This design was run with a modified .lib file in place of the original IHP SG13G2 PDK's. Gate delays, capacitances and power were changed (see the excerpt below), so these are not the results of the original IHP SG13G2. The PDK's .lef, .gds and wire RC files are unchanged.

### src/rtl/kitt_pwm_capture_if.sv
// Result bus of kitt_pwm_capture: channel select in, latched frame results out.
interface kitt_pwm_capture_if #(
  parameter int LVL_W = 3
);
  logic [2:0]       sel;
  logic [LVL_W-1:0] level_out;
  logic             frame_done;
  logic [7:0]       active_mask;
  logic [2:0]       peak_ch;
  logic             peak_valid;

  modport slave (
    input  sel,
    output level_out, frame_done, active_mask, peak_ch, peak_valid
  );

  modport master (
    output sel,
    input  level_out, frame_done, active_mask, peak_ch, peak_valid
  );
endinterface

### src/rtl/kitt_pwm_capture.sv
// Eight-channel PWM duty capture over a free-running 2^CNT_W frame.
// Optional 2-sample glitch filter enabled by defining PWMCAP_GLITCH_FILTER_EN.
module kitt_pwm_capture #(
  parameter int CNT_W = 8,
  parameter int LVL_W = 3
) (
  input  logic                clk,
  input  logic                rst,
  input  logic [7:0]          pwm_in,
  kitt_pwm_capture_if.slave   cap
);
  localparam logic [CNT_W-1:0] CNT_MAX = '1;
  localparam logic [CNT_W:0]   SAT_MAX = {1'b0, {CNT_W{1'b1}}};

  logic [7:0]       sync1_q, sync1_d, sync2_q, sync2_d;
  logic [7:0]       sample;
  logic [CNT_W-1:0] frame_cnt_q, frame_cnt_d;
  logic [CNT_W:0]   acc_q [8];
  logic [CNT_W:0]   acc_d [8];
  logic [CNT_W:0]   cnt_final [8];
  logic [CNT_W-1:0] sat [8];
  logic [CNT_W-1:0] best;
  logic [2:0]       best_idx;
  logic             wrap;
  logic [LVL_W-1:0] level_q [8];
  logic [LVL_W-1:0] level_d [8];
  logic [7:0]       mask_q, mask_d;
  logic [2:0]       peak_q, peak_d;
  logic             valid_q, valid_d;
  logic             done_q, done_d;

  always_comb begin
    sync1_d = pwm_in;
    sync2_d = sync1_q;
  end

  always_ff @(posedge clk or posedge rst) begin
    if (rst) begin
      sync1_q <= '0;
      sync2_q <= '0;
    end else begin
      sync1_q <= sync1_d;
      sync2_q <= sync2_d;
    end
  end

`ifdef PWMCAP_GLITCH_FILTER_EN
  logic [7:0] prev_q, prev_d, filt_q, filt_d;

  // Output follows the synchronized bit only once it matched on two consecutive cycles.
  always_comb begin
    prev_d = sync2_q;
    filt_d = filt_q;
    for (int unsigned i = 0; i < 8; i++) begin
      if (sync2_q[i] == prev_q[i]) filt_d[i] = sync2_q[i];
    end
  end

  always_ff @(posedge clk or posedge rst) begin
    if (rst) begin
      prev_q <= '0;
      filt_q <= '0;
    end else begin
      prev_q <= prev_d;
      filt_q <= filt_d;
    end
  end

  assign sample = filt_q;
`else
  assign sample = sync2_q;
`endif

  always_comb begin
    frame_cnt_d = frame_cnt_q + 1'b1;
    wrap        = (frame_cnt_q == CNT_MAX);
    best        = '0;
    best_idx    = '0;
    level_d     = level_q;
    mask_d      = mask_q;
    peak_d      = peak_q;
    valid_d     = valid_q;
    done_d      = wrap;
    for (int unsigned i = 0; i < 8; i++) begin
      cnt_final[i] = acc_q[i] + {{CNT_W{1'b0}}, sample[i]};
      acc_d[i]     = (frame_cnt_q == '0) ? {{CNT_W{1'b0}}, sample[i]} : cnt_final[i];
      sat[i]       = (cnt_final[i] > SAT_MAX) ? SAT_MAX[CNT_W-1:0] : cnt_final[i][CNT_W-1:0];
      // Strict compare keeps the lowest index on ties.
      if (sat[i] > best) begin
        best     = sat[i];
        best_idx = 3'(i);
      end
    end
    if (wrap) begin
      for (int unsigned i = 0; i < 8; i++) begin
        level_d[i] = sat[i][CNT_W-1 -: LVL_W];
        mask_d[i]  = (cnt_final[i] != '0);
      end
      peak_d  = best_idx;
      valid_d = |mask_d;
    end
  end

  always_ff @(posedge clk or posedge rst) begin
    if (rst) begin
      frame_cnt_q <= '0;
      for (int unsigned i = 0; i < 8; i++) begin
        acc_q[i]   <= '0;
        level_q[i] <= '0;
      end
      mask_q  <= '0;
      peak_q  <= '0;
      valid_q <= 1'b0;
      done_q  <= 1'b0;
    end else begin
      frame_cnt_q <= frame_cnt_d;
      for (int unsigned i = 0; i < 8; i++) begin
        acc_q[i]   <= acc_d[i];
        level_q[i] <= level_d[i];
      end
      mask_q  <= mask_d;
      peak_q  <= peak_d;
      valid_q <= valid_d;
      done_q  <= done_d;
    end
  end

  assign cap.level_out   = level_q[cap.sel];
  assign cap.frame_done  = done_q;
  assign cap.active_mask = mask_q;
  assign cap.peak_ch     = peak_q;
  assign cap.peak_valid  = valid_q;
endmodule

### src/flat_wrapper.sv
// flat-port wrapper written by rule: the top's interface ports become plain ports
module kitt_pwm_capture_flat 
#(
  parameter int CNT_W = 8,
  parameter int LVL_W = 3
)
  (clk, rst, pwm_in, cap_sel, cap_level_out, cap_frame_done, cap_active_mask, cap_peak_ch, cap_peak_valid);
  kitt_pwm_capture_if #(.LVL_W(LVL_W)) cap_i ();
  input  logic clk;
  input  logic rst;
  input  logic [7:0] pwm_in;
  input wire logic [$bits(cap_i.sel)-1:0] cap_sel;
  output wire logic [$bits(cap_i.level_out)-1:0] cap_level_out;
  output wire logic [$bits(cap_i.frame_done)-1:0] cap_frame_done;
  output wire logic [$bits(cap_i.active_mask)-1:0] cap_active_mask;
  output wire logic [$bits(cap_i.peak_ch)-1:0] cap_peak_ch;
  output wire logic [$bits(cap_i.peak_valid)-1:0] cap_peak_valid;
  assign cap_i.sel = cap_sel;
  assign cap_level_out = cap_i.level_out;
  assign cap_frame_done = cap_i.frame_done;
  assign cap_active_mask = cap_i.active_mask;
  assign cap_peak_ch = cap_i.peak_ch;
  assign cap_peak_valid = cap_i.peak_valid;
  kitt_pwm_capture #(.CNT_W(CNT_W), .LVL_W(LVL_W)) u_core (.clk(clk), .rst(rst), .pwm_in(pwm_in), .cap(cap_i));
endmodule
### config.mk
export PLATFORM = ihp-sg13g2
export DESIGN_NAME = kitt_pwm_capture_flat
export DESIGN_NICKNAME = d
export VERILOG_FILES = /design/src/rtl/kitt_pwm_capture_if.sv /design/src/rtl/kitt_pwm_capture.sv /design/src/flat_wrapper.sv
export SDC_FILE = /design/constraint.sdc
export NUM_CORES = 1
export LEC_CHECK = 0
export CORE_MARGIN = 30
export CORE_UTILIZATION = 59
export CTS_CLUSTER_SIZE = 5
export DETAILED_ROUTE_END_ITERATION = 6
export DONT_BUFFER_PORTS = 1
export LIB_FILES = /design/modified/sg13g2_stdcell_typ_1p20V_25C.lib
export PLACE_DENSITY_LB_ADDON = 0.05
export SETUP_SLACK_MARGIN = 0.2
export SKIP_CTS_REPAIR_TIMING = 1
export SYNTH_ARGS = -nofsm -noshare
export SYNTH_HDL_FRONTEND = slang
export SYNTH_SLANG_ARGS = --single-unit
### constraint.sdc
create_clock -name clk -period 3.53 [get_ports clk]
set_clock_uncertainty 0.15 [all_clocks]
set_input_delay 0.1765 -clock clk [delete_from_list [all_inputs] [get_ports clk]]
set_output_delay 0.1765 -clock clk [all_outputs]
set_load 0.05 [all_outputs]
### ihp-sg13g2_excerpts/config.mk
# Some lines of ihp-sg13g2/config.mk
# A value set with ?= is a default, which the design's own settings replace.
export DONT_USE_CELLS += \
sg13g2_lgcp_1 \
sg13g2_sighold \
sg13g2_slgcp_1 \
sg13g2_dfrbp_2
export MIN_ROUTING_LAYER    ?= Metal2
export MAX_ROUTING_LAYER    ?= Metal5
### ihp-sg13g2_excerpts/tech.lef
# Some lines of ihp-sg13g2/lef/sg13g2_tech.lef
LAYER Metal1
  TYPE ROUTING ;
  DIRECTION HORIZONTAL ;
  PITCH 0.42 ;
  WIDTH 0.16 ;
END Metal1
LAYER Metal2
  TYPE ROUTING ;
  DIRECTION VERTICAL ;
  PITCH 0.48 ;
  WIDTH 0.20 ;
END Metal2
LAYER Metal3
  TYPE ROUTING ;
  DIRECTION HORIZONTAL ;
  PITCH 0.42 ;
  WIDTH 0.20 ;
END Metal3
LAYER Metal4
  TYPE ROUTING ;
  DIRECTION VERTICAL ;
  PITCH 0.48 ;
  WIDTH 0.20 ;
END Metal4
LAYER Metal5
  TYPE ROUTING ;
  DIRECTION HORIZONTAL ;
  PITCH 0.42 ;
  WIDTH 0.20 ;
END Metal5
# Some lines of ihp-sg13g2/lef/sg13g2_stdcell.lef
SITE CoreSite
  CLASS CORE ;
  SIZE 0.48 BY 3.78 ;
END CoreSite
### ihp-sg13g2_excerpts/setRC.tcl
# Some lines of ihp-sg13g2/setRC.tcl
# Resistance in kohm and capacitance in pF, per um of wire. Final timing uses extracted values instead.
set_layer_rc -layer Metal2 -resistance 2.53519E-03 -capacitance 1.69121E-04
set_layer_rc -layer Metal3 -resistance 1.54329E-03 -capacitance 1.82832E-04
set_layer_rc -layer Metal4 -resistance 6.31424E-04 -capacitance 1.66454E-04
set_layer_rc -layer Metal5 -resistance 6.84051E-04 -capacitance 8.57431E-05
set_wire_rc -signal -resistance 2.07259E-03 -capacitance 1.73072E-04
set_wire_rc -clock -resistance 2.48603E-03 -capacitance 1.44812E-04
### ihp-sg13g2_excerpts/modified/cells.lib
/* modified .lib (not the original values) */
/* An excerpt, not the whole library; the values are the modified ones that the flow read. Cells:
   for some kinds of gate, the type with the most total area after synthesis of run 1. It also
   covers part of the worst setup path after layout of run 1. Some of that path's arcs have their
   delay table, with only the index points near the path's slews and loads. Where several tables fit
   an arc's edges, the slowest sets its delay; tables that set no delay on this path are left out.
   The other tables are samples, cut to their first index points. Other cells, attributes and tables
   are omitted. */
/* /design/modified/sg13g2_stdcell_typ_1p20V_25C.lib (modified) */
library (sg13g2_stdcell_typ_1p20V_25C) {
  delay_model : table_lookup;
  capacitive_load_unit (1,pf);
  leakage_power_unit : "1pW";
  time_unit : "1ns";
  voltage_unit : "1V";
  nom_voltage : 1.2;
  power_lut_template (POWER_7x7ds1) {
    variable_1 : input_transition_time;
    variable_2 : total_output_net_capacitance;
  }
  lu_table_template (TIMING_DELAY_7x7ds1) {
    variable_1 : input_net_transition;
    variable_2 : total_output_net_capacitance;
  }
  power_lut_template (passive_POWER_7x1ds1) {
    variable_1 : input_transition_time;
  }
  cell (sg13g2_a21oi_1) {
    area : 9.072;
    cell_leakage_power : 119.056;
    pin (Y) {
      direction : "output";
      function : "!((A1*A2)+B1)";
      max_capacitance : 0.3;
      timing () {
        related_pin : "A2";
        timing_sense : negative_unate;
        timing_type : combinational;
        cell_fall (TIMING_DELAY_7x7ds1) {
          index_1 ("0.0966, 0.174");
          index_2 ("0.001, 0.0234, 0.039");
          values ( \
            "0.0435151, 0.10535, 0.144074", \
            "0.0548735, 0.124754, 0.165037" \
          );
        }
      }
    }
    pin (A1) {
      direction : "input";
      capacitance : 0.00355643;
    }
    pin (A2) {
      direction : "input";
      capacitance : 0.0035984;
    }
    pin (B1) {
      direction : "input";
      capacitance : 0.00339638;
    }
  }
  cell (sg13g2_and2_1) {
    area : 9.072;
    cell_leakage_power : 90.8226;
    pin (X) {
      direction : "output";
      function : "(A*B)";
      max_capacitance : 0.3;
      timing () {
        related_pin : "A";
        timing_sense : positive_unate;
        timing_type : combinational;
        cell_rise (TIMING_DELAY_7x7ds1) {
          index_1 ("0.0186, 0.0966, 0.174");
          index_2 ("0.001, 0.0234, 0.039");
          values ( \
            "0.0377896, 0.0769967, 0.101907", \
            "0.0561377, 0.0958996, 0.120767", \
            "0.0681783, 0.108411, 0.133407" \
          );
        }
      }
    }
    pin (A) {
      direction : "input";
      capacitance : 0.00226288;
    }
    pin (B) {
      direction : "input";
      capacitance : 0.00225715;
    }
  }
  cell (sg13g2_buf_1) {
    area : 7.2576;
    cell_leakage_power : 95.9758;
    pin (X) {
      direction : "output";
      function : "A";
      max_capacitance : 0.3;
    }
    pin (A) {
      direction : "input";
      capacitance : 0.00230866;
    }
  }
  cell (sg13g2_buf_4) {
    area : 14.5152;
    pin (X) {
      direction : "output";
      function : "A";
      max_capacitance : 1.2;
      timing () {
        related_pin : "A";
        timing_sense : positive_unate;
        timing_type : combinational;
        cell_fall (TIMING_DELAY_7x7ds1) {
          index_1 ("0.0186, 0.0966");
          index_2 ("0.001, 0.0936");
          values ( \
            "0.0324712, 0.0658559", \
            "0.0519195, 0.0858286" \
          );
        }
      }
    }
    pin (A) {
      direction : "input";
      capacitance : 0.00377619;
    }
  }
  cell (sg13g2_dfrbpq_1) {
    area : 48.9888;
    cell_leakage_power : 576.883;
    pin (Q) {
      direction : "output";
      function : "IQ";
      max_capacitance : 0.3;
      timing () {
        related_pin : "CLK";
        timing_sense : non_unate;
        timing_type : rising_edge;
        cell_rise (TIMING_DELAY_7x7ds1) {
          index_1 ("0.0186, 0.0966");
          index_2 ("0.001, 0.0234");
          values ( \
            "0.0937872, 0.132934", \
            "0.11633, 0.155821" \
          );
        }
      }
    }
    pin (CLK) {
      direction : "input";
      capacitance : 0.00312974;
      internal_power () {
        rise_power (passive_POWER_7x1ds1) {
          index_1 ("0.0186, 0.0966");
          values ( \
            "0.00806416, 0.00778216" \
          );
        }
      }
    }
    pin (D) {
      direction : "input";
      capacitance : 0.00160417;
    }
    pin (RESET_B) {
      direction : "input";
      capacitance : 0.00574793;
    }
    ff (IQ,IQN) {
      clear : "RESET_B'";
      clocked_on : "CLK";
      next_state : "D";
    }
  }
  cell (sg13g2_inv_1) {
    area : 5.4432;
    cell_leakage_power : 54.8128;
    pin (Y) {
      direction : "output";
      function : "!(A)";
      max_capacitance : 0.3;
      timing () {
        related_pin : "A";
        timing_sense : negative_unate;
        timing_type : combinational;
        cell_rise (TIMING_DELAY_7x7ds1) {
          index_1 ("0.0186, 0.0966, 0.174");
          index_2 ("0.001, 0.0234");
          values ( \
            "0.0172743, 0.0713134", \
            "0.0334601, 0.106998", \
            "0.0415458, 0.135265" \
          );
        }
      }
    }
    pin (A) {
      direction : "input";
      capacitance : 0.00301082;
    }
  }
  cell (sg13g2_mux2_1) {
    area : 18.144;
    cell_leakage_power : 167.511;
    pin (X) {
      direction : "output";
      function : "(!S*A0)+(S*A1)";
      max_capacitance : 0.3;
      timing () {
        related_pin : "S";
        timing_sense : negative_unate;
        timing_type : combinational;
        when : "(A0 * !A1)";
        cell_fall (TIMING_DELAY_7x7ds1) {
          index_1 ("0.0186, 0.0966");
          index_2 ("0.001, 0.0234, 0.039");
          values ( \
            "0.0748478, 0.110529, 0.130038", \
            "0.0928757, 0.128518, 0.148093" \
          );
        }
      }
    }
    pin (A0) {
      direction : "input";
      capacitance : 0.0025303;
    }
    pin (A1) {
      direction : "input";
      capacitance : 0.002625;
    }
    pin (S) {
      direction : "input";
      capacitance : 0.00459578;
    }
  }
  cell (sg13g2_nand2_1) {
    area : 7.2576;
    cell_leakage_power : 58.4968;
    pin (Y) {
      direction : "output";
      function : "!(A*B)";
      max_capacitance : 0.3;
    }
    pin (A) {
      direction : "input";
      capacitance : 0.0031168;
    }
    pin (B) {
      direction : "input";
      capacitance : 0.00321637;
    }
  }
  cell (sg13g2_nand3b_1) {
    area : 12.7008;
    pin (Y) {
      direction : "output";
      function : "!(!A_N*B*C)";
      max_capacitance : 0.3;
      timing () {
        related_pin : "A_N";
        timing_sense : positive_unate;
        timing_type : combinational;
        cell_fall (TIMING_DELAY_7x7ds1) {
          index_1 ("0.0186, 0.0966, 0.174");
          index_2 ("0.001, 0.0234, 0.039");
          values ( \
            "0.0479733, 0.134856, 0.193648", \
            "0.0678567, 0.154751, 0.213712", \
            "0.0800932, 0.167034, 0.226113" \
          );
        }
      }
    }
    pin (A_N) {
      direction : "input";
      capacitance : 0.00240036;
    }
    pin (B) {
      direction : "input";
      capacitance : 0.00321094;
    }
    pin (C) {
      direction : "input";
      capacitance : 0.00322903;
    }
  }
  cell (sg13g2_nor2_1) {
    area : 7.2576;
    cell_leakage_power : 53.071;
    pin (Y) {
      direction : "output";
      function : "!(A+B)";
      max_capacitance : 0.3;
      timing () {
        related_pin : "A";
        timing_sense : negative_unate;
        timing_type : combinational;
        cell_rise (TIMING_DELAY_7x7ds1) {
          index_1 ("0.0186, 0.0966");
          index_2 ("0.001, 0.0234");
          values ( \
            "0.0213934, 0.0881877", \
            "0.0334614, 0.10406" \
          );
        }
      }
      internal_power () {
        related_pin : "B";
        rise_power (POWER_7x7ds1) {
          index_1 ("0.0186, 0.0966");
          index_2 ("0.001, 0.0234");
          values ( \
            "0.00178203, 0.00211535", \
            "0.00171549, 0.00191327" \
          );
        }
      }
    }
    pin (A) {
      direction : "input";
      capacitance : 0.00237173;
    }
    pin (B) {
      direction : "input";
      capacitance : 0.00227687;
    }
  }
  cell (sg13g2_o21ai_1) {
    area : 9.072;
    cell_leakage_power : 94.98;
    pin (Y) {
      direction : "output";
      function : "!((A1+A2)*B1)";
      max_capacitance : 0.3;
      timing () {
        related_pin : "A1";
        timing_sense : negative_unate;
        timing_type : combinational;
        cell_rise (TIMING_DELAY_7x7ds1) {
          index_1 ("0.0186, 0.0966, 0.174");
          index_2 ("0.001, 0.0234");
          values ( \
            "0.0655047, 0.219154", \
            "0.0934413, 0.250911", \
            "0.111606, 0.27809" \
          );
        }
      }
    }
    pin (A1) {
      direction : "input";
      capacitance : 0.0034727;
    }
    pin (A2) {
      direction : "input";
      capacitance : 0.00344082;
    }
    pin (B1) {
      direction : "input";
      capacitance : 0.00330592;
    }
  }
  cell (sg13g2_or2_1) {
    area : 9.072;
    cell_leakage_power : 89.6181;
    pin (X) {
      direction : "output";
      function : "(A+B)";
      max_capacitance : 0.3;
      timing () {
        related_pin : "A";
        timing_sense : positive_unate;
        timing_type : combinational;
        cell_rise (TIMING_DELAY_7x7ds1) {
          index_1 ("0.0186, 0.0966");
          index_2 ("0.001, 0.0234");
          values ( \
            "0.0377657, 0.0819685", \
            "0.0626654, 0.107219" \
          );
        }
      }
    }
    pin (A) {
      direction : "input";
      capacitance : 0.00249344;
    }
    pin (B) {
      direction : "input";
      capacitance : 0.00232009;
    }
  }
  cell (sg13g2_xnor2_1) {
    area : 14.5152;
    cell_leakage_power : 116.86;
    pin (Y) {
      direction : "output";
      function : "!(A^B)";
      max_capacitance : 0.3;
      timing () {
        related_pin : "B";
        timing_sense : positive_unate;
        timing_type : combinational;
        when : "A";
        cell_fall (TIMING_DELAY_7x7ds1) {
          index_1 ("0.0186, 0.0966, 0.174");
          index_2 ("0.001, 0.0234, 0.039");
          values ( \
            "0.0553937, 0.125656, 0.174645", \
            "0.0800477, 0.152168, 0.201327", \
            "0.096056, 0.169067, 0.218209" \
          );
        }
      }
      internal_power () {
        related_pin : "B";
        rise_power (POWER_7x7ds1) {
          index_1 ("0.0186, 0.0966, 0.174");
          index_2 ("0.001, 0.0234, 0.039");
          values ( \
            "0.00755693, 0.00752552, 0.00735407", \
            "0.0072366, 0.00738636, 0.00734997", \
            "0.0072419, 0.00739961, 0.00734737" \
          );
        }
      }
    }
    pin (A) {
      direction : "input";
      capacitance : 0.00545314;
    }
    pin (B) {
      direction : "input";
      capacitance : 0.00493566;
    }
  }
}
Results with the modified .lib:
Word level (Yosys, flattened, before mapping)
Cells that the tools add are included.
W data, S select, Z words.

word-level totals
  register bits after elaboration = 133
  input bits = 13
  output and inout port bits = 16
  logic and storage cells = 94

operators by class
  add/subtract/negate cells = 9
  magnitude comparators = 17
  equal/unequal tests = 1
  multiplexer cells = 33
  bitwise gates (word level) = 1
  reductions and logical operators = 10

operators by type and width
  operator               number
  $mux W8                15
  $add A9 B1 Y9          8
  $gt A9 B8 Y1 const B   8
  $mux W9                8
  $reduce_bool A9 Y1     8
  $gt A8 B8 Y1           7
  $mux W3                6
  $bmux W3 S3            1
  $add A8 B1 Y8 const B  1
  $eq A8 B8 Y1 const B   1
  $gt A8 B1 Y1 const B   1
  $logic_not A8 Y1       1
  $reduce_or A8 Y1       1
  $ge A4 B4 Y1 const B   1
  $mux W2                2
  $not A3 Y4             1
  $mux W1                1

Logic depth before layout (Yosys ltp)
Gate-level depths: netlist of run 1.

  word-level depth = 19
  mapped depth = 51

Worst setup path after synthesis of run 1
OpenSTA, ideal clock, no wires.

  kind = register to register
  from = register u_core.acc_q[54] (netlist bit)
  to = register u_core.peak_q[0], in the netlist u_core.cap.peak_ch[0]
  setup time = 0.073 ns
  data arrival time = 3.379 ns
  required time = 3.307 ns
  slack = -0.071 ns
  stages on the path, launching flop included = 47
  period minus slack after synthesis = 3.601 ns
  path through = dfrbpq_1 -> buf_2 -> and4_1 -> buf_1 -> buf_2 -> and4_1 -> xor2_1 -> o21ai_1 -> nand3_1 -> a221oi_1 -> a21oi_2 -> mux2_1 -> buf_4 -> xnor2_1 -> or4_1 -> buf_4 -> nor3_2 -> buf_8 -> (+11 left out) -> or4_1 -> a21o_1 -> a221oi_1 -> buf_2 -> buf_2 -> mux2_1 -> mux2_1 -> a221oi_1 -> nand3_1 -> a221oi_1 -> buf_2 -> mux2_1 -> buf_8 -> xnor2_1 -> mux2_1 -> a221oi_1 -> o21ai_1 -> a22oi_1

between the ends
  longest elaborated chain between the ends = 17

RTL lines
  element                            RTL line                 RTL
  from (decl)                        kitt_pwm_capture.sv:18   logic [CNT_W:0] acc_q [8];
  from (signal, indexed assignment)  kitt_pwm_capture.sv:118  acc_q[i] <= acc_d[i];
  $add A9 B1 Y9 (*)                  kitt_pwm_capture.sv:85   cnt_final[i] = acc_q[i] + {{CNT_W{1'b0}}, sample[i]};
  $gt A9 B8 Y1                       kitt_pwm_capture.sv:87   sat[i] = (cnt_final[i] > SAT_MAX) ? SAT_MAX[CNT_W-1:0] : cnt_final[i][CNT_W-1:0];
  $mux W8 (*)                        kitt_pwm_capture.sv:87
  $gt A8 B8 Y1                       kitt_pwm_capture.sv:89   if (sat[i] > best) begin
  $mux W8                            kitt_pwm_capture.sv:89
  $gt A8 B8 Y1                       kitt_pwm_capture.sv:89
  $mux W8                            kitt_pwm_capture.sv:89
  $gt A8 B8 Y1                       kitt_pwm_capture.sv:89
  $mux W8                            kitt_pwm_capture.sv:89
  $gt A8 B8 Y1                       kitt_pwm_capture.sv:89
  $mux W8                            kitt_pwm_capture.sv:89
  $gt A8 B8 Y1                       kitt_pwm_capture.sv:89
  $mux W8                            kitt_pwm_capture.sv:89
  $gt A8 B8 Y1                       kitt_pwm_capture.sv:89
  $mux W8                            kitt_pwm_capture.sv:89
  $gt A8 B8 Y1                       kitt_pwm_capture.sv:89
  $mux W3 (*)                        kitt_pwm_capture.sv:89
  to (signal assigned)               kitt_pwm_capture.sv:122  peak_q <= peak_d;
  to (decl)                          kitt_pwm_capture.sv:28   logic [2:0] peak_q, peak_d;

Mark *: on every way between the ends. The rest lies on a longest branch, timed or not.
A chain may end at the register's enable or synchronous reset.

Worst setup path after layout of run 1
  from = register u_core.acc_q[55] (netlist bit)
  to = register u_core.peak_q[1], in the netlist u_core.cap.peak_ch[1]

between the ends
  longest elaborated chain between the ends = 17

RTL lines
  element            RTL line
  $add A9 B1 Y9 (*)  kitt_pwm_capture.sv:85
  $gt A9 B8 Y1       kitt_pwm_capture.sv:87
  $mux W8 (*)        kitt_pwm_capture.sv:87
  $gt A8 B8 Y1       kitt_pwm_capture.sv:89
  $mux W8 (*)        kitt_pwm_capture.sv:89
  $gt A8 B8 Y1       kitt_pwm_capture.sv:89
  $mux W8            kitt_pwm_capture.sv:89
  $gt A8 B8 Y1       kitt_pwm_capture.sv:89
  $mux W8            kitt_pwm_capture.sv:89
  $gt A8 B8 Y1       kitt_pwm_capture.sv:89
  $mux W8            kitt_pwm_capture.sv:89
  $gt A8 B8 Y1       kitt_pwm_capture.sv:89
  $mux W8            kitt_pwm_capture.sv:89
  $gt A8 B8 Y1       kitt_pwm_capture.sv:89
  $mux W8            kitt_pwm_capture.sv:89
  $gt A8 B8 Y1       kitt_pwm_capture.sv:89
  $mux W3 (*)        kitt_pwm_capture.sv:89

Marks and branches as above.

Use of the excerpt's cells after synthesis of run 1
instances and area
  cell type                      number  area (um2)
  dfrbpq_1                       133     6515.5
  xnor2_1                        100     1451.5
  nor2_1                         178     1291.9
  nand2_1                        167     1212.0
  mux2_1                         65      1179.4
  o21ai_1                        94      852.8
  a21oi_1                        70      635.0
  buf_1                          87      631.4
  and2_1                         54      489.9
  inv_1                          47      255.8
  or2_1                          21      190.5
  buf_4                          10      145.2
  nand3b_1                       7       88.9
  types not in the excerpt (24)  419     5079.2
  all cells                      1452    20019.0

Slew, load and delay along the final worst setup path of run 1
Extracted parasitics: loads include the wires, and delays are computed at the effective capacitance, not at the whole load.

launch
  kind = register to register
  launch clock arrival = 0.1739 ns

arcs
  cell type       pins      edges         wire delay to the input (ns)  slew at the input (ns)  output load (pF)  cell delay (ns)  output arrival (ns)
  dfrbpq_1        CLK -> Q  rise -> rise  0.0000                        0.0134                  0.0125            0.1123           0.2862
  buf_1           A -> X    rise -> rise  0.0001                        0.0357                  0.0173            0.0545           0.3408
  nand3_1         C -> Y    rise -> fall  0.0001                        0.0407                  0.0117            0.0817           0.4225
  xnor2_1         A -> Y    fall -> fall  0.0001                        0.0734                  0.0125            0.1122           0.5348
  buf_1           A -> X    fall -> fall  0.0002                        0.0709                  0.0061            0.0454           0.5804
  xnor2_1         B -> Y    fall -> fall  0.0000                        0.0154                  0.0057            0.0692           0.6496
  o21ai_1         A1 -> Y   fall -> rise  0.0000                        0.0410                  0.0088            0.1276           0.7772
  a22oi_1         B1 -> Y   rise -> fall  0.0001                        0.1173                  0.0072            0.0597           0.8370
  nand3b_1        A_N -> Y  fall -> fall  0.0001                        0.0491                  0.0051            0.0718           0.9089
  buf_4           A -> X    fall -> fall  0.0000                        0.0445                  0.0243            0.0473           0.9562
  a21o_2          A2 -> X   fall -> fall  0.0001                        0.0171                  0.0398            0.1138           1.0701
  mux2_1          S -> X    fall -> rise  0.0007                        0.0530                  0.0119            0.0885           1.1593
  (+27 left out)  n/a       n/a           n/a                           n/a                     n/a               n/a              n/a
  a21oi_1         A2 -> Y   rise -> fall  0.0002                        0.1343                  0.0055            0.0624           3.0241
  a221oi_1        B1 -> Y   fall -> rise  0.0000                        0.0377                  0.0052            0.0838           3.1080
  buf_2           A -> X    rise -> rise  0.0001                        0.0798                  0.0135            0.0545           3.1625
  mux2_2          S -> X    rise -> fall  0.0002                        0.0208                  0.0177            0.1022           3.2649
  buf_1           A -> X    fall -> fall  0.0003                        0.0308                  0.0056            0.0360           3.3012
  xnor2_1         B -> Y    fall -> rise  0.0000                        0.0141                  0.0051            0.0538           3.3551
  mux2_1          S -> X    rise -> fall  0.0000                        0.0568                  0.0060            0.0916           3.4468
  a221oi_1        A1 -> Y   fall -> rise  0.0001                        0.0228                  0.0076            0.1005           3.5473
  o21ai_1         A2 -> Y   rise -> fall  0.0001                        0.0952                  0.0033            0.0717           3.6191
  buf_2           A -> X    fall -> fall  0.0000                        0.0401                  0.0150            0.0467           3.6658
  buf_1           A -> X    fall -> fall  0.0001                        0.0184                  0.0042            0.0315           3.6975
  a22oi_1         B2 -> Y   fall -> rise  0.0000                        0.0120                  0.0022            0.0322           3.7297

at the end point
  data arrival time = 3.7297 ns
  required time = 3.4858 ns
  slack = -0.2439 ns

Results with the modified .lib:
==> results of run 1 <==
## sequential cells by signal, summed over array words and instances, names as in the netlist
signal / count
u_core.cap.peak_ch: 3
u_core.cap.peak_valid: 1
u_core.sync1_q: 8
u_core.cap.frame_done: 1
u_core.frame_cnt_q: 8
u_core.level_q: 24
u_core.sample: 8
u_core.acc_q: 72
u_core.cap.active_mask: 8
## worst max path at each step
stage | start | end | slack, ns | cells after the start
3_5_place_dp | u_core.acc_q[56] | u_core.cap.peak_ch[2] | -0.17 | 45
3_3_place_gp | u_core.acc_q[56] | u_core.cap.peak_ch[2] | -0.11 | 44
2_1_floorplan | u_core.acc_q[66] | u_core.cap.peak_ch[0] | 0.04 | 47
5_1_grt | u_core.acc_q[55] | u_core.cap.peak_ch[2] | -0.48 | 45
4_1_cts | u_core.acc_q[56] | u_core.cap.peak_ch[2] | -0.19 | 44
6_report | u_core.acc_q[55] | u_core.cap.peak_ch[1] | -0.24 | 50
## cells in the final DEF (no fill, tap or decap), drive strengths merged, types with 9 or more instances in the layout
cell,synthesis,routed
or2,21,21
nand3,58,58
a221oi,42,42
a22oi,29,29
nand2,169,169
o21ai,94,94
and2,54,54
xnor2,100,100
dlygate4sd3,0,15
buf,129,400
nor3,45,45
mux2,67,67
nor2b,11,11
inv,48,53
a21o,22,22
nand4,24,24
nor4,39,39
nand2b,18,18
xor2,41,41
a21oi,73,73
and3,13,13
dfrbpq,133,133
and4,16,16
nor2,179,179
or4,9,9
## logic make-up (layout without fill, tap and decap cells)
logic type                after synthesis  after routing  share of synthesized area
DFF                                   133            133                      0.325
xor gates and xnor gates              141            141                      0.102
and+or+nand+nor                       668            668                      0.291
muxes                                  73             73                     0.0723
buffers and inverters                 177            468                     0.0722
AOI/OAI and AO/OA                     260            260                      0.137
## synthesized netlist by cell type (all sizes together), types with 29 or more instances
library cell / count / area share
nor2: 179 / 0.065
nand2: 169 / 0.062
dfrbpq: 133 / 0.33
buf: 129 / 0.059
xnor2: 100 / 0.073
o21ai: 94 / 0.043
a21oi: 73 / 0.034
mux2: 67 / 0.061
nand3: 58 / 0.026
and2: 54 / 0.024
inv: 48 / 0.013
nor3: 45 / 0.022
a221oi: 42 / 0.030
xor2: 41 / 0.030
nor4: 39 / 0.022
a22oi: 29 / 0.016
## metrics by stage
stage,hold slack [ns],util
2_1_floorplan,-0.0407,-
3_3_place_gp,-0.0404,0.638
3_5_place_dp,-0.0397,0.638
4_1_cts,-0.157,0.684
5_1_grt,-0.0374,0.705
6_report,-0.0367,0.705
## layer usage
layer,up-vias,part of all wire
Metal2,5030,0.48
Metal4,3,0.038
Metal3,330,0.48
Metal1,5705,-
Metal5,-,0.00039
## cell type report
| cell class | instances | area (um2) |
|---|---|---|
| fillers | 1650 | 9850 |
| inverters | 48 | 263 |
| clock buffers | 49 | 1500 |
| clock inverters | 5 | 27.2 |
| multi-input cells | 1142 | 12100 |
| flip-flops and latches | 133 | 6520 |
| repair buffers | 366 | 3050 |
==> summary.md, run 1 <==
| Metric | Value |
|---|---|
| Starting DRT DRC Count | `736` |
| Syn Std Cell Area | `20000 um2` |
| Placed cells | `1636` |
| FF+latch count, synth | `around 130` |
| Max Freq | `265 MHz` |
| Final Cell Area | `23500 um2` |
| Reg2reg end | `u_core.cap.peak_ch[1]` |
| RSZ-0062 raised after global routing | `yes` |
| Routed WL per cell | `around 25 um` |
| Netlist cell types | `37` |
| CP Class | `reg2reg` |
| Total number of vias | `between 10000 and 15000` |
| Die area | `between 50000 and 60000 um2` |
| Fin. max-slew vios | `0` |
| Critical Path RT | `approximately 3.5 ns` |
| Setup TNS | `-0.704 ns` |
| First-pass GRT wire length | `67300 um` |
| Num rows | `48` |
| R2R cell count | `50` |
| CTS tree | `built` |
| Max-slew headroom | `0.842` |
| DR WL Metal4 | `1640 um` |
| Post-route insts no fill | `1743` |
| Total of max-cap violations | `0` |
| Min cycle time layout | `3.77 ns` |
| Setup slack, reg-to-reg | `-0.24 ns` |
| Hold crit path type | `reg2reg` |
| Total gr overflow | `0` |
| Hpwl dp | `between 30000 and 40000 um` |
| Crit path DAT | `~3.7 ns` |
| Global-route total usage across every layer | `0.0948` |
| Avg Cell Area, Syn | `13.8 um2` |
| Fin crit share | `1.07` |
| Die width | `approximately 240 um` |
| Kind of cell adding the most delay to the critical path | `compound AO/OA/AOI/OAI gates` |
| Nets | `1753` |
| Worst r2r src | `u_core.acc_q[55]` |
| Startpoint types | `register` |
| Metal3 routed WL | `20900 um` |
| Worst hold margin | `-0.0367 ns` |
| DRT Pass-1 Iters | `5` |
| Cell count after synthesis | `1452` |
| H-tree levels | `5` |
| Area delta synth->final | `17.4%` |
| Antenna violations before repair | `0` |
| Buf+Inv Stages, Crit Path | `17` |
| Pin count of the biggest net entering global routing | `17` |
| Initial core utilization | `0.600` |
| Most Used Layer, Global Route | `Metal2` |
| Routability cong. | `0.526` |
| Endpoint class of the critical path | `register` |
| Critical path's largest stage delay | `0.15 ns` |
| Slowest cell on crit path | `or3_1` |
| Cell Area, Placed | `21300 um2` |
| Wl on Metal2 | `between 20000 and 25000 um` |
| Layout cell share with drive strength beyond 1 | `0.0820` |
| Pins over their fanout limit | `1` |
| Hold violation count in the final report | `1` |
| Main synth FF type | `dfrbpq_1` |
| Synth Warn # | `1` |
| Hold endpoint | `u_core.sample[5]` |
| Setup Viol. Count Final | `3` |
| Drt total wl | `about 43000 um` |
| Worst hold start | `u_core.sync1_q[5]` |
| Vias in the first global route | `between 10000 and 15000` |
| Ant diodes | `0` |
| Antenna Nets Post-Route | `0` |
| Clock sink count | `133` |
| Worst-skew pair later-pin latency | `~0.18 ns` |
| Root buffer cell | `buf_8` |
| Failing checks | `negative hold slack, max-fanout violations, negative setup slack` |
| Status | `complete, but fails checks` |
| Metal2 Use GR | `0.214` |
| Tap Count | `0` |
| Drt via density | `between 6 and 7` |
| Metal3 Use GR | `0.168` |
| Number of CTS-inserted buffers | `49` |
| Core area | `33400 um2` |
| Worst-margin pin slew | `0.397 ns` |
| Sequential fraction of the synthesis area | `0.325` |
| Top-Level Pins | `29` |
| Final WS setup | `-0.244 ns` |
| Clock transition at the registers of the reported paths | `0.01 ns` |
| Critical-path maximum fanout | `7` |
| WHS Path Cells | `0` |
| Post-synth net total | `between 1000 and 1500` |
| Clock buffer depth | `3` |
| Die Ht | `244 um` |
| I/O Buffers | `0` |
| Placement Setup Slack | `-0.169 ns` |
| DRC Markers | `0` |
| Routing usage on Metal4 | `0.00103` |
Power of run 1 is not shown: default switching activity piles up to over one toggle a cycle in this logic, so the estimate is an artifact.
==> run 2: changes to the inputs <==
--- a/config.mk
+++ b/config.mk
@@ -5,13 +5,14 @@
 export SDC_FILE = /design/constraint.sdc
 export NUM_CORES = 1
 export LEC_CHECK = 0
+export BUFFER_PORTS_ARGS = -buffer_cell sg13g2_buf_2
 export CORE_MARGIN = 30
-export CORE_UTILIZATION = 59
+export CORE_UTILIZATION = 58
 export CTS_CLUSTER_SIZE = 5
 export DETAILED_ROUTE_END_ITERATION = 6
-export DONT_BUFFER_PORTS = 1
 export LIB_FILES = /design/modified/sg13g2_stdcell_typ_1p20V_25C.lib
 export PLACE_DENSITY_LB_ADDON = 0.05
+export RECOVER_POWER = 50
 export SETUP_SLACK_MARGIN = 0.2
 export SKIP_CTS_REPAIR_TIMING = 1
 export SYNTH_ARGS = -nofsm -noshare
Results with the modified .lib:
==> run 2 against run 1 <==
The flow finishes with violations (max-fanout violations, negative setup slack). Critical endpoint is now u_core.cap.peak_ch[2]. Critical path depth shrank 2. Critical path type unchanged. Largest cell class unchanged. First-iteration DRC count shrank 22%. Highest routed layer unchanged. Sequential share of layout area shrank 0.57 points.
==> summary.md, run 2 (synthesis gave the netlist of run 1 again) <==
| Metric | Value |
|---|---|
| Status | `complete, but fails checks` |
| Failing checks | `max-fanout violations, negative setup slack` |
| Critical Path RT | `3.49 ns (about the same)` |
| Worst r2r src | `u_core.acc_q[56]` |
| Worst-margin pin slew | `0.350 ns (-0.0472 ns)` |
| Reg2reg end | `u_core.cap.peak_ch[2]` |
| DRT Pass-1 Iters | `5 (unchanged)` |
| CP Capture Point | `u_core.cap.peak_ch[2]` |
| Hold violation count in the final report | `0 (-1)` |
| Starting DRT DRC Count | `572 (-22%)` |
| Most common cell after layout, fill and taps aside | `buf_1` |
| Crit path DAT | `3.62 ns (-0.11 ns)` |
| Core area | `34300 um2 (+2.9%)` |
| Total number of vias | `11268 (+1.8%)` |
| Total of max-cap violations | `0 (unchanged)` |
| Critical-path maximum fanout | `8 (+1)` |
| Layout cell share with drive strength beyond 1 | `0.0987 (+0.0167)` |
| Vias in the first global route | `11273 (+3.5%)` |
| Hold crit path type | `reg2reg` |
| Tap Count | `0 (unchanged)` |
| Setup slack, reg-to-reg | `-0.13 ns (+0.12 ns)` |
| I/O Buffers | `28 (+28)` |
| Hpwl dp | `33900 um (+1.9%)` |
| CTS tree | `built` |
| Number of CTS-inserted buffers | `49 (unchanged)` |
| Pins over their fanout limit | `1 (unchanged)` |
| Startpoint types | `register` |
| Final WS setup | `-0.127 ns (+0.117 ns)` |
| Pin count of the biggest net entering global routing | `17 (unchanged)` |
| Crit. Startpoint | `u_core.acc_q[56]` |
| Top Registers | `u_core.acc_q x72, u_core.level_q x24` |
| Register area | `6530 um2 (about the same)` |
| Most common cell on crit path | `buf_2` |
| Fillers | `1725 (+4.5%)` |
| Clock buffer depth | `3 (unchanged)` |
| H-tree levels | `5 (unchanged)` |
| Drt via density | `6.28 (-1.0%)` |
| Max Freq | `273 MHz (+3.2%)` |
| Die area | `60400 um2 (+1.3%)` |
| Die width | `246 um (+0.65%)` |
| Fin. max-slew vios | `0 (unchanged)` |
| Ant diodes | `0 (unchanged)` |
| Setup TNS | `-0.360 ns (+0.344 ns)` |
| Multi-input logic area | `12100 um2 (-0.15%)` |
| DRC Markers | `0 (unchanged)` |
| Critical path's largest stage delay | `0.17 ns (+0.02 ns)` |
| Antenna violations before repair | `0 (unchanged)` |
| Clock transition at the registers of the reported paths | `0.01 ns (about the same)` |
| Antenna Nets Post-Route | `0 (unchanged)` |
| Clock sink count | `133 (unchanged)` |
| CP Class | `reg2reg` |
| Worst-skew pair later-pin latency | `0.18 ns (about the same)` |
| Global-route total usage across every layer | `0.0937 (-0.00108)` |
| Area delta synth->final | `20.0%` |
| Routed WL per cell | `24.6 um (-1.3%)` |
| Max-slew headroom | `0.860 (+0.0188)` |
| Top-Level Pins | `29 (unchanged)` |
| Min cycle time layout | `3.66 ns (-0.117 ns)` |
| Fin crit share | `1.04 (-0.0330)` |
| Setup Viol. Count Final | `3 (unchanged)` |
| R2R cell count | `48 (-4.0%)` |
| Initial core utilization | `0.583 (-0.0168)` |
| Routability cong. | `0.508 (-3.5%)` |
| First-pass GRT wire length | `69200 um (+2.8%)` |
| Num rows | `49 (+2.1%)` |
| Total gr overflow | `0 (unchanged)` |
| Core Util, Final | `0.700 (-0.00468)` |
| Endpoint class of the critical path | `register` |
| Root buffer cell | `buf_8` |
| Number of flip-flops in the largest register | `72 (unchanged)` |
| Die Ht | `246 um (+0.65%)` |
| RSZ-0062 raised after global routing | `yes` |
| Top reg by flops | `u_core.acc_q` |
| Nets | `1803 (+2.9%)` |
| Slowest cell on crit path | `or4_1` |
| Drt total wl | `44100 um (+1.5%)` |
| Most frequent cells in the layout | `buf_1 (305), nor2_1 (178), nand2_1 (166)` |
[run 2: area by class of cell]
| class | count | share of cell area |
|---|---|---|
| multi-input combinational | 1142 | 0.505 |
| timing repair buffer | 416 | 0.149 |
| clock buffer | 49 | 0.0626 |
| inverter | 48 | 0.0110 |
| clock inverter | 5 | 0.00113 |
| sequential | 133 | 0.272 |
[run 2: how the worst min path moves through the flow]
stage / from / end / slack, ns / cells past startpoint
floorplan: u_core.sync1_q[0] / u_core.sample[0] / -0.04 / 0
global placement: u_core.sync1_q[4] / u_core.sample[4] / -0.04 / 0
detailed placement: u_core.sync1_q[5] / u_core.sample[5] / -0.04 / 0
CTS: pwm_in[7] / u_core.sync1_q[7] / -0.13 / 1
global route: u_core.frame_cnt_q[6] / u_core.frame_cnt_q[6] / 0.03 / 1
finish: u_core.frame_cnt_q[4] / u_core.frame_cnt_q[4] / 0.02 / 1
[run 2: worst max-delay path: cells and delay by family (launching register included)]
family	cells	cell delay, ns
and+or+nand+nor	10	0.90
DFF	1	0.12
buffers and inverters	15	0.74
muxes	2	0.20
xor gates and xnor gates	1	0.09
AOI/OAI and AO/OA	20	1.39
[run 2: through the flow]
step                      setup slack [ns]  instances  instance area [um2]  hold slack, ns
after floorplan                     0.0385       1452                20100         -0.0407
after global placement             -0.0457       1687                21800         -0.0402
after detailed placement           -0.0929       1687                21800         -0.0404
after CTS                           -0.126       1741                23300          -0.127
after global routing                -0.370       1793                24000          0.0333
final                               -0.127       1793                24000          0.0213
[run 2: per-layer routing]
metal	global-route usage	vias to the layer above	routed length, um
Metal1	-	5804	-
Metal2	0.209	5177	21300
Metal3	0.168	279	21400
Metal4	0.00121	8	1400
Metal5	0	-	48
Power of run 2 is left out for the same reason.
